### src/rtl/perf_pkg.sv
// Shared definitions for the performance-monitor unit.
// Contents:
//   perf_state_e   - FSM state encoding (IDLE, RUN, DONE)
//   EV_*           - event-line indices for the standard pipeline events
//   DEFAULT_CNT_W  - default counter width
package perf_pkg;

    typedef enum logic [1:0] {
        IDLE = 2'd0,
        RUN  = 2'd1,
        DONE = 2'd2
    } perf_state_e;

    localparam int unsigned EV_STALL  = 0;
    localparam int unsigned EV_FLUSH  = 1;
    localparam int unsigned EV_RETIRE = 2;
    localparam int unsigned EV_BRANCH = 3;

    localparam int unsigned DEFAULT_CNT_W = 32;

endpackage

### src/rtl/perf_counter_unit_if.sv
// Control / read-port bundle of the performance-monitor unit.
// Signals (directions as seen by the unit, i.e. the slave modport):
//   start_i     in   level; counting enabled while high
//   clear_i     in   pulse; zero counters and flags, return to IDLE
//   event_i     in   per-cycle event strobes
//   snap_i      in   pulse; capture snapshot (snapshot builds only)
//   rd_sel_i    in   0 = cycle counter, k = event counter k-1
//   rd_data_o   out  registered read data
//   cycle_o     out  live cycle count
//   running_o   out  high in RUN
//   done_o      out  high in DONE
//   overflow_o  out  sticky per-event saturation flags
interface perf_counter_unit_if #(
    parameter int unsigned N_EVENTS = 4,
    parameter int unsigned CNT_W    = 32,
    parameter int unsigned SEL_W    = 5
);
    logic                start_i;
    logic                clear_i;
    logic [N_EVENTS-1:0] event_i;
    logic                snap_i;
    logic [SEL_W-1:0]    rd_sel_i;
    logic [CNT_W-1:0]    rd_data_o;
    logic [CNT_W-1:0]    cycle_o;
    logic                running_o;
    logic                done_o;
    logic [N_EVENTS-1:0] overflow_o;

    modport master (
        output start_i, clear_i, event_i, snap_i, rd_sel_i,
        input  rd_data_o, cycle_o, running_o, done_o, overflow_o
    );

    modport slave (
        input  start_i, clear_i, event_i, snap_i, rd_sel_i,
        output rd_data_o, cycle_o, running_o, done_o, overflow_o
    );
endinterface

### src/rtl/perf_event_counter.sv
// Saturating counter with sticky overflow flag.
// Ports:
//   clk_i   in   clock, rising edge
//   rst_i   in   asynchronous reset, active-low
//   clr_i   in   synchronous clear of count and flag (highest priority)
//   en_i    in   counting window enable
//   inc_i   in   increment request, honoured only while en_i is high
//   cnt_o   out  current count
//   ovf_o   out  set when an increment is requested while at all-ones
module perf_event_counter
    import perf_pkg::*;
#(
    parameter int unsigned CNT_W = DEFAULT_CNT_W
) (
    input  logic             clk_i,
    input  logic             rst_i,
    input  logic             clr_i,
    input  logic             en_i,
    input  logic             inc_i,
    output logic [CNT_W-1:0] cnt_o,
    output logic             ovf_o
);

    logic [CNT_W-1:0] cnt_q;
    logic             ovf_q;

    always_ff @(posedge clk_i or negedge rst_i) begin
        if (!rst_i) begin
            cnt_q <= '0;
            ovf_q <= 1'b0;
        end else if (clr_i) begin
            cnt_q <= '0;
            ovf_q <= 1'b0;
        end else if (en_i && inc_i) begin
            // Hold at all-ones; the lost increment is recorded in the flag.
            if (&cnt_q) begin
                ovf_q <= 1'b1;
            end else begin
                cnt_q <= cnt_q + 1'b1;
            end
        end
    end

    assign cnt_o = cnt_q;
    assign ovf_o = ovf_q;

endmodule

### src/rtl/perf_counter_unit.sv
// Performance-monitor unit: counts run cycles and N_EVENTS pipeline event
// strobes, auto-stops after CYCLE_LIMIT run cycles (0 = never), and exposes
// every counter through a registered read port.
// Configuration macro: PERF_SNAPSHOT_EN adds shadow registers loaded by
// snap_i; reads then return the shadow values instead of the live counters.
// Ports:
//   clk_i   in   clock, rising edge
//   rst_i   in   asynchronous reset, active-low
//   bus     slave modport of perf_counter_unit_if (control, events, read port,
//           status outputs)
module perf_counter_unit
    import perf_pkg::*;
#(
    parameter int unsigned N_EVENTS    = 4,
    parameter int unsigned CNT_W       = DEFAULT_CNT_W,
    parameter int unsigned CYCLE_LIMIT = 64,
    parameter int unsigned SEL_W       = 5
) (
    input  logic               clk_i,
    input  logic               rst_i,
    perf_counter_unit_if.slave bus
);

    // A limit above the counter's range can never be hit: the cycle counter
    // saturates first, so the unit then behaves as if the limit were 0.
    localparam logic [63:0]      CntMax     = {64{1'b1}} >> (64 - CNT_W);
    localparam bit               LimitEn    = (CYCLE_LIMIT != 0) &&
                                              (64'(CYCLE_LIMIT) <= CntMax);
    localparam logic [CNT_W-1:0] LimitPrior = CNT_W'(CYCLE_LIMIT - 1);

    perf_state_e         state_q;
    logic                running_q;
    logic                done_q;
    logic                count_en;
    logic                limit_hit;
    logic [CNT_W-1:0]    cycle_cnt;
    logic                cycle_ovf_unused;
    logic [CNT_W-1:0]    event_cnt [N_EVENTS];
    logic [N_EVENTS-1:0] event_ovf;
    logic [CNT_W-1:0]    rd_src    [N_EVENTS+1];
    logic [CNT_W-1:0]    rd_data_d;
    logic [CNT_W-1:0]    rd_data_q;

    // The edge that enters RUN already counts, so IDLE with start_i high counts.
    assign count_en  = bus.start_i && (state_q != DONE) && !bus.clear_i;
    // This edge moves the cycle count onto the limit.
    assign limit_hit = LimitEn && (cycle_cnt == LimitPrior);

    always_ff @(posedge clk_i or negedge rst_i) begin
        if (!rst_i) begin
            state_q   <= IDLE;
            running_q <= 1'b0;
            done_q    <= 1'b0;
        end else if (bus.clear_i) begin
            state_q   <= IDLE;
            running_q <= 1'b0;
            done_q    <= 1'b0;
        end else begin
            unique case (state_q)
                IDLE, RUN: begin
                    if (!bus.start_i) begin
                        state_q   <= IDLE;
                        running_q <= 1'b0;
                        done_q    <= 1'b0;
                    end else if (limit_hit) begin
                        state_q   <= DONE;
                        running_q <= 1'b0;
                        done_q    <= 1'b1;
                    end else begin
                        state_q   <= RUN;
                        running_q <= 1'b1;
                        done_q    <= 1'b0;
                    end
                end
                DONE: begin
                    state_q   <= DONE;
                    running_q <= 1'b0;
                    done_q    <= 1'b1;
                end
                default: begin
                    state_q   <= IDLE;
                    running_q <= 1'b0;
                    done_q    <= 1'b0;
                end
            endcase
        end
    end

    perf_event_counter #(
        .CNT_W (CNT_W)
    ) u_cycle_cnt (
        .clk_i (clk_i),
        .rst_i (rst_i),
        .clr_i (bus.clear_i),
        .en_i  (count_en),
        .inc_i (1'b1),
        .cnt_o (cycle_cnt),
        .ovf_o (cycle_ovf_unused)
    );

    for (genvar k = 0; k < N_EVENTS; k++) begin : g_event
        perf_event_counter #(
            .CNT_W (CNT_W)
        ) u_event_cnt (
            .clk_i (clk_i),
            .rst_i (rst_i),
            .clr_i (bus.clear_i),
            .en_i  (count_en),
            .inc_i (bus.event_i[k]),
            .cnt_o (event_cnt[k]),
            .ovf_o (event_ovf[k])
        );
    end

`ifdef PERF_SNAPSHOT_EN
    logic [CNT_W-1:0] shadow_cycle_q;
    logic [CNT_W-1:0] shadow_event_q [N_EVENTS];

    // Shadows take the pre-edge counter values; counting runs on undisturbed.
    always_ff @(posedge clk_i or negedge rst_i) begin
        if (!rst_i) begin
            shadow_cycle_q <= '0;
            for (int k = 0; k < N_EVENTS; k++) shadow_event_q[k] <= '0;
        end else if (bus.clear_i) begin
            shadow_cycle_q <= '0;
            for (int k = 0; k < N_EVENTS; k++) shadow_event_q[k] <= '0;
        end else if (bus.snap_i) begin
            shadow_cycle_q <= cycle_cnt;
            for (int k = 0; k < N_EVENTS; k++) shadow_event_q[k] <= event_cnt[k];
        end
    end

    assign rd_src[0] = shadow_cycle_q;
    for (genvar k = 0; k < N_EVENTS; k++) begin : g_rd_src
        assign rd_src[k+1] = shadow_event_q[k];
    end
`else
    logic snap_unused;
    assign snap_unused = bus.snap_i;

    assign rd_src[0] = cycle_cnt;
    for (genvar k = 0; k < N_EVENTS; k++) begin : g_rd_src
        assign rd_src[k+1] = event_cnt[k];
    end
`endif

    // Selectors beyond N_EVENTS fall through to zero.
    always_comb begin
        rd_data_d = '0;
        for (int unsigned k = 0; k <= N_EVENTS; k++) begin
            if (bus.rd_sel_i == SEL_W'(k)) rd_data_d = rd_src[k];
        end
    end

    always_ff @(posedge clk_i or negedge rst_i) begin
        if (!rst_i) begin
            rd_data_q <= '0;
        end else begin
            rd_data_q <= rd_data_d;
        end
    end

    assign bus.rd_data_o  = rd_data_q;
    assign bus.cycle_o    = cycle_cnt;
    assign bus.running_o  = running_q;
    assign bus.done_o     = done_q;
    assign bus.overflow_o = event_ovf;

endmodule
### src/flat_wrapper.sv
// flat-port wrapper written by rule: the top's interface ports become plain ports
module perf_counter_unit_flat import perf_pkg::*;
#(
    parameter int unsigned N_EVENTS    = 4,
    parameter int unsigned CNT_W       = DEFAULT_CNT_W,
    parameter int unsigned CYCLE_LIMIT = 64,
    parameter int unsigned SEL_W       = 5
)
  (clk_i, rst_i, bus_start_i, bus_clear_i, bus_event_i, bus_snap_i, bus_rd_sel_i, bus_rd_data_o, bus_cycle_o, bus_running_o, bus_done_o, bus_overflow_o);
  perf_counter_unit_if #(.N_EVENTS(N_EVENTS), .CNT_W(CNT_W), .SEL_W(SEL_W)) bus_i ();
  input  logic clk_i;
  input  logic rst_i;
  input wire logic [$bits(bus_i.start_i)-1:0] bus_start_i;
  input wire logic [$bits(bus_i.clear_i)-1:0] bus_clear_i;
  input wire logic [$bits(bus_i.event_i)-1:0] bus_event_i;
  input wire logic [$bits(bus_i.snap_i)-1:0] bus_snap_i;
  input wire logic [$bits(bus_i.rd_sel_i)-1:0] bus_rd_sel_i;
  output wire logic [$bits(bus_i.rd_data_o)-1:0] bus_rd_data_o;
  output wire logic [$bits(bus_i.cycle_o)-1:0] bus_cycle_o;
  output wire logic [$bits(bus_i.running_o)-1:0] bus_running_o;
  output wire logic [$bits(bus_i.done_o)-1:0] bus_done_o;
  output wire logic [$bits(bus_i.overflow_o)-1:0] bus_overflow_o;
  assign bus_i.start_i = bus_start_i;
  assign bus_i.clear_i = bus_clear_i;
  assign bus_i.event_i = bus_event_i;
  assign bus_i.snap_i = bus_snap_i;
  assign bus_i.rd_sel_i = bus_rd_sel_i;
  assign bus_rd_data_o = bus_i.rd_data_o;
  assign bus_cycle_o = bus_i.cycle_o;
  assign bus_running_o = bus_i.running_o;
  assign bus_done_o = bus_i.done_o;
  assign bus_overflow_o = bus_i.overflow_o;
  perf_counter_unit #(.N_EVENTS(N_EVENTS), .CNT_W(CNT_W), .CYCLE_LIMIT(CYCLE_LIMIT), .SEL_W(SEL_W)) u_core (.clk_i(clk_i), .rst_i(rst_i), .bus(bus_i));
endmodule
### config.mk
export PLATFORM = asap7
export DESIGN_NAME = perf_counter_unit_flat
export DESIGN_NICKNAME = d
export VERILOG_FILES = /design/src/rtl/perf_pkg.sv /design/src/rtl/perf_counter_unit_if.sv /design/src/rtl/perf_event_counter.sv /design/src/rtl/perf_counter_unit.sv /design/src/flat_wrapper.sv
export SDC_FILE = /design/constraint.sdc
export NUM_CORES = 1
export LEC_CHECK = 0
export BUFFER_PORTS_ARGS = -buffer_cell BUFx2_ASAP7_75t_R
export CORE_MARGIN = 2.5
export CORE_UTILIZATION = 64
export CORNER = BC
export DETAILED_ROUTE_END_ITERATION = 16
export HOLD_SLACK_MARGIN = 12.0
export PLACE_DENSITY = 0.94
export SYNTH_ARGS = -nofsm -noshare
export SYNTH_HDL_FRONTEND = slang
export SYNTH_HIERARCHICAL = 1
export SYNTH_MINIMUM_KEEP_SIZE = 0
export SYNTH_SLANG_ARGS = --single-unit
### constraint.sdc
# times in ps, capacitances in fF
create_clock -name clk_i -period 440 [get_ports clk_i]
set_clock_uncertainty 20 [all_clocks]
set_input_delay 22 -clock clk_i [delete_from_list [all_inputs] [get_ports clk_i]]
set_output_delay 22 -clock clk_i [all_outputs]
set_load 1 [all_outputs]
==> results.md, run 1 <==
- Final hold violations: 0
- TritonRoute pass-1 iters: 4
- WS Path Type: in -> reg
- Core ar.: between 200 and 300 um2
- Port Buffer Count: 82
- Die area: between 400 and 500 um2
- Detailed Route Iter0 Violations: about 740
- Peak Freq: 2.87 GHz
- Setup_tns: 0 ps
- Max rail drop VDD: 0.00237 V
- Vias: 15100
- FILL cells: ~1200
- Worst Setup End Kind: flop
- Power share of the combinational group: 8.6%
- Type of the most critical hold path: in -> reg
- Sw Share: approximately a third
- Post-route DRC violation count: 0
- Synthesis-to-layout area growth: 11.8%
- CP Max Fanout: 40
- Psw: around 350 uW
- Mapped Cells: ~1300
- Clock Tree Root: BUFx4
- H-tree depth: 4
- Grt ovf: 0
- CTS tree: built
- Wirelength per Cell: ~2.8 um
- Total CTS buffers: 17
- Top sig layer: M7
- Starting Density: about two thirds
- Max Cap Violations: 0
- DR vias/cell: 8.69
- Post-placement setup slack: 107 ps
- Core Util, Final: around three quarters
- CTS Buffer Depth: 2
- Routed M2 length: about 1300 um
- Share of cells above drive strength 1: approximately 22%
- DR WL M4: 863 um
- Max Slew Vio Count: 0
- Seq pwr share: between 30 and 40%
- Ant. Diodes: 0
- Clock power frac: a little over half
- Critical path arrival: ~370 ps
- Drt total wl: around 4800 um
- Placement-stage cell area: slightly below 200 um2
- Worst Tran Pin Value: between 150 and 200 ps
- Power density cells: around 5000 nW/um2
- Clock sinks: 198
- Core Rows: a little over 60
- IO Pins: between 80 and 90
- Vias in the first global route: ~13000
- Pint: 655 uW
- Mapped Area: 182 um2
- Final setup margin: between 90 and 100 ps
- Final Setup Violations: 0
- Antenna Nets Post-Route: 0
- HPWL after DPL: between 3000 and 4000 um
- M3 wire len: around 2400 um
- Die H: around 22 um
- Minimum clock period: 349 ps
- Gpl congestion: ~0.61
- Final period util: 79.3%
- Worst-Skew Late Latency: ~66 ps
- GRT Overall Usage: between 10 and 15%
- Outcome: finished, final reports clean
- Mean area per synthesized cell: between 0.1 and 0.15 um2
- CTS clk-pin slew, worst paths: roughly 16 ps
- Leak: 0.0943 uW
- Chip width: 21.9 um
- RSZ-0062 raised after global routing: false
- Setup crit start kind: input pin
- Synth warnings: 38
- Required @ worst endpoint: about 470 ps
- Layout net count: about 1600
- Slew headroom: between 50% and 60%
- Finished Cell Area: a little over 200 um2
- First-pass GRT wire length: 7160 um
- Reg2Reg Setup Slack: about 97 ps
- Pin count of the biggest net entering global routing: 92
-- flip-flops by register name, indices dropped and copies added (netlist names) --
| register | cells |
|---|---|
| u_core/bus.done_o | 1 |
| u_core/g_event.u_event_cnt/cnt_o | 128 |
| u_core/u_cycle_cnt/cnt_o | 32 |
| u_core/bus.running_o | 1 |
| u_core/bus.rd_data_o | 32 |
| u_core/g_event.u_event_cnt/ovf_o | 4 |
-- timing repair --
action | CTS | global route
hold buffers | 48 | 1
endpoints found under the hold margin | 185 | 2
setup buffers | 0 | 0
-- cell usage in the layout, fill, tap and decap left out, drive strengths merged --
cell type and instances:
AND2 25, AND3 108, AND4 19, AND5 5
AO21 94, AO221 32, AO222 32, AO31 5
AO32 5, AOI21 20, AOI211 15, AOI221 15
BUF 157, CKINVDC 4, DFFASRHQN 198, INV 241
NAND2 55, NAND3 11, NOR2 64, NOR3 25
OA21 5, OA211 26, OA31 10, OAI21 11
OR2 30, OR3 52, OR4 109, OR5 28
TIEHI 199, XNOR2 10
-- routing by layer --
layer  up-vias  GRT usage [%]
M7           -          0.199
M6           2         0.0125
M5           6           3.25
M4         196           3.95
M3        1872           23.9
M2        7886           25.2
M1        5092              -
-- metrics by stage --
| stage | instances | power [uW] | hold slack [ps] |
|---|---|---|---|
| after floorplan | 1505 | 439 | -14.9 |
| after global placement | 1651 | 455 | 16.4 |
| final | 1732 | 1000 | 16.2 |
| after CTS | 1731 | 999 | 12.2 |
| after detailed placement | 1651 | 456 | 16.9 |
| after global routing | 1732 | 1020 | 14.9 |
-- layout make-up --
| type | instances | area, um2 | share of cell area, % |
|---|---|---|---|
| clock buffers | 19 | 3.83 | 1.89 |
| clock inverters | 13 | 2.17 | 1.07 |
| inverters | 232 | 10.1 | 4.99 |
| multi-input cells | 811 | 89.4 | 44.0 |
| flip-flops and latches | 198 | 75.1 | 36.9 |
| well taps | 122 | 3.56 | 1.75 |
| tie cells | 199 | 8.70 | 4.28 |
| repair buffers | 138 | 10.4 | 5.12 |
-- power by group through the flow --
stage / sequential (uW) / clock [uW] / combinational (uW)
after floorplan: 379 / 0 / 59.4
after global placement: 380 / 0 / 75.1
after detailed placement: 380 / 0 / 75.9
after CTS: 370 / 544 / 84.2
after global routing: 369 / 563 / 91.0
final: 369 / 549 / 86.7
-- worst paths after layout --
| path | from | end | cells past startpoint |
|---|---|---|---|
| max | bus_clear_i | u_core/g_event[3].u_event_cnt/cnt_o[10] | 13 |
| min | bus_rd_sel_i[3] | u_core/bus.rd_data_o[24] | 5 |
| max reg2reg | u_core/g_event[3].u_event_cnt/cnt_o[0] | u_core/g_event[3].u_event_cnt/cnt_o[10] | 5 |
| min reg2reg | u_core/g_event[1].u_event_cnt/cnt_o[3] | u_core/g_event[1].u_event_cnt/cnt_o[3] | 1 |
| max in group asynchronous | rst_i | u_core/g_event[1].u_event_cnt/cnt_o[30] | 7 |
| min in group asynchronous | rst_i | u_core/g_event[0].u_event_cnt/cnt_o[10] | 7 |
-- worst max-delay path, cell delays in order --
cell,delay (ps)
BUFx2,11
BUFx2,12
BUFx2,12
BUFx2,12
BUFx2,12
BUFx2,32
INVx1,15
OA211x2,45
NAND2x1,27
INVx1,16
OA31x2,58
NAND2x1,42
OA211x2,27
(Power assumes the default switching activity.)
==> run 2: changes to the inputs <==
Settings changed: CORE_UTILIZATION 64 to 56, PLACE_DENSITY 0.94 to 0.88.
Clock period 440 ps to 280 ps, I/O delays scaled along.
==> run 2 against run 1 <==
Final cell count rose by 6.5%. Via count rose by 2.6%. Wire length rose by 2.6%. Largest cell class unchanged. Critical endpoint is now u_core/g_event[2].u_event_cnt/cnt_o[20]. Largest power group unchanged. Cell area rose by 4.6%. Worst hold slack improved by 0.75 ps.
==> results.md, run 2 (same netlist as run 1, synthesis figures left out) <==
- Outcome: finished, final reports clean
- Clock Tree Root: BUFx4
- Max reg flops: about 130
- Core ar.: approximately 320 um2
- Vias: roughly 15000
- Leak: about 0.11 uW
- Post-placement setup slack: approximately 16 ps
- CTS tree: built
- Wirelength per Cell: around 2.7 um
- GRT Overall Usage: between 10% and 20%
- Hold Startpoint: bus_clear_i
- Max Slew Vio Count: 0
- First-pass GRT wire length: 7260 um
- Reg2reg path depth: 6
- Peak Freq: 3.62 GHz
- Sw Share: approximately 34%
- Clock power frac: between 50% and 60%
- Worst Setup End Kind: flop
- Die area: around 530 um2
- Total power: around 1600 uW
- Layout net count: approximately 1700
- IO Pins: 84
- Hold depth: 9
- Required @ worst endpoint: 310 ps
- Most frequent cells in the layout: INVx1, TIEHIx1, DFFASRHQNx1
- Routed M2 length: 1400 um
- H-tree depth: 4
- Seq pwr share: a little over a third
- Port Buffer Count: 82
- Post-route DRC violation count: 0
- Commonest non-fill, non-tap cell in the layout: INVx1
- Reg2Reg Setup Slack: around 3.5 ps
- Max rail drop VDD: 0.00505 V
- Setup_tns: 0 ps
- Antenna Nets Post-Route: 0
- Synthesis-to-layout area growth: 17.0%
- Worst Tran Pin Value: between 200 and 250 ps
- Critical path arrival: 307 ps
- WS Path Type: reg -> reg
- Detailed Route Iter0 Violations: about 500
- Gpl congestion: 0.639
- TritonRoute pass-1 iters: 4
- Drt total wl: 4900 um
- Die H: roughly 23 um
- Final period util: a little over nine tenths
- Pint: 1050 uW
- Minimum clock period: approximately 280 ps
- Setup crit start kind: flop
- Grt ovf: 0
- Chip width: ~23 um
- R2r startpoint: u_core/g_event[2].u_event_cnt/cnt_o[23]
- CTS clk-pin slew, worst paths: around 18 ps
- Vias in the first global route: about 13000
- Core Util, Final: between 60% and 70%
- Final setup margin: 3.46 ps
- Max Cap Violations: 0
- Psw: between 500 and 600 uW
- HPWL after DPL: about 3600 um
- Starting Density: about 57%
- CP Max Fanout: 13
- M3 wire len: 2470 um
- Pin count of the biggest net entering global routing: between 60 and 70
- Total CTS buffers: 17
- Power share of the combinational group: a little under a tenth
- Power density cells: approximately 7500 nW/um2
- RSZ-0062 raised after global routing: false
- Final Setup Violations: 0
- Final hold violations: 0
- Worst-Skew Late Latency: approximately 67 ps
- Clock sinks: between 150 and 200
- FILL cells: 1442
- Type of the most critical hold path: in -> reg
- Ant. Diodes: 0
- Share of cells above drive strength 1: between 20% and 30%
- WHS Endpoint: u_core/bus.running_o
- CTS Buffer Depth: 2
- FF-to-FF End: u_core/g_event[2].u_event_cnt/cnt_o[20]
- DR WL M4: 837 um
- Slew headroom: approximately 28%
- DR vias/cell: 8.37
- Core Rows: 66
run 2: cell count changes in the layout (fill, tap and decap cells not counted), sizes merged:
cell	delta
BUF	+104
CKINVDC	-1
run 2: metrics by stage:
stage               area [um2]  hold slack, ps  instances
floorplan                  190           -22.9       1505
global placement           202            8.25       1744
detailed placement         202            8.25       1744
CTS                        212            15.6       1841
global route               213            16.9       1845
finish                     213            17.0       1845
run 2: layer usage:
layer  up-vias  GRT usage (%)
M7           -              0
M2        8239           23.5
M3        1742           22.1
M5           2           2.84
M6           0              0
M4         166           3.48
M1        5298              -
run 2: repair_timing:
| action | in CTS | in global routing |
|---|---|---|
| gates resized for setup | 0 | 1 |
| hold buffers | 65 | 0 |
| setup buffers | 0 | 4 |
| endpoints found under the setup margin | 0 | 7 |
| endpoints found under the hold margin | 373 | 0 |
run 2: power by group through the flow:
stage	clock [uW]	combinational [uW]	sequential [uW]
after detailed placement	0	131	597
final	869	154	581
after CTS	869	148	581
after global routing	899	161	580
after global placement	0	129	596
after floorplan	0	93.4	596
run 2: layout make-up:
class                   count  area, um2  share of cell area, %
clock buffers              20       3.95                   1.86
clock inverters            12       1.94                  0.911
inverters                 232       10.1                   4.77
multi-input cells         811       89.5                   42.1
flip-flops and latches    198       75.1                   35.3
well taps                 132       3.85                   1.81
tie cells                 199       8.70                   4.09
repair buffers            241       19.6                   9.22
run 2: critical path: stages, from the launching register on:
cell,delay (ps)
DFFASRHQNx1,54
OR4x1,39
OR4x1,38
OA31x2,33
BUFx3,28
NAND3x1,21
AND3x2,23
run 2: worst max-delay path by stage:
stage,cells after the start,startpoint,to,slack [ps]
floorplan,7,u_core/g_event[0].u_event_cnt/cnt_o[3],u_core/g_event[0].u_event_cnt/cnt_o[20],36
CTS,9,u_core/bus.running_o,u_core/g_event[3].u_event_cnt/cnt_o[6],9
finish,6,u_core/g_event[2].u_event_cnt/cnt_o[23],u_core/g_event[2].u_event_cnt/cnt_o[20],3
global route,6,u_core/g_event[2].u_event_cnt/cnt_o[23],u_core/g_event[2].u_event_cnt/cnt_o[20],2
detailed placement,6,u_core/g_event[2].u_event_cnt/cnt_o[23],u_core/g_event[2].u_event_cnt/cnt_o[20],16
global placement,6,u_core/g_event[2].u_event_cnt/cnt_o[23],u_core/g_event[2].u_event_cnt/cnt_o[20],19
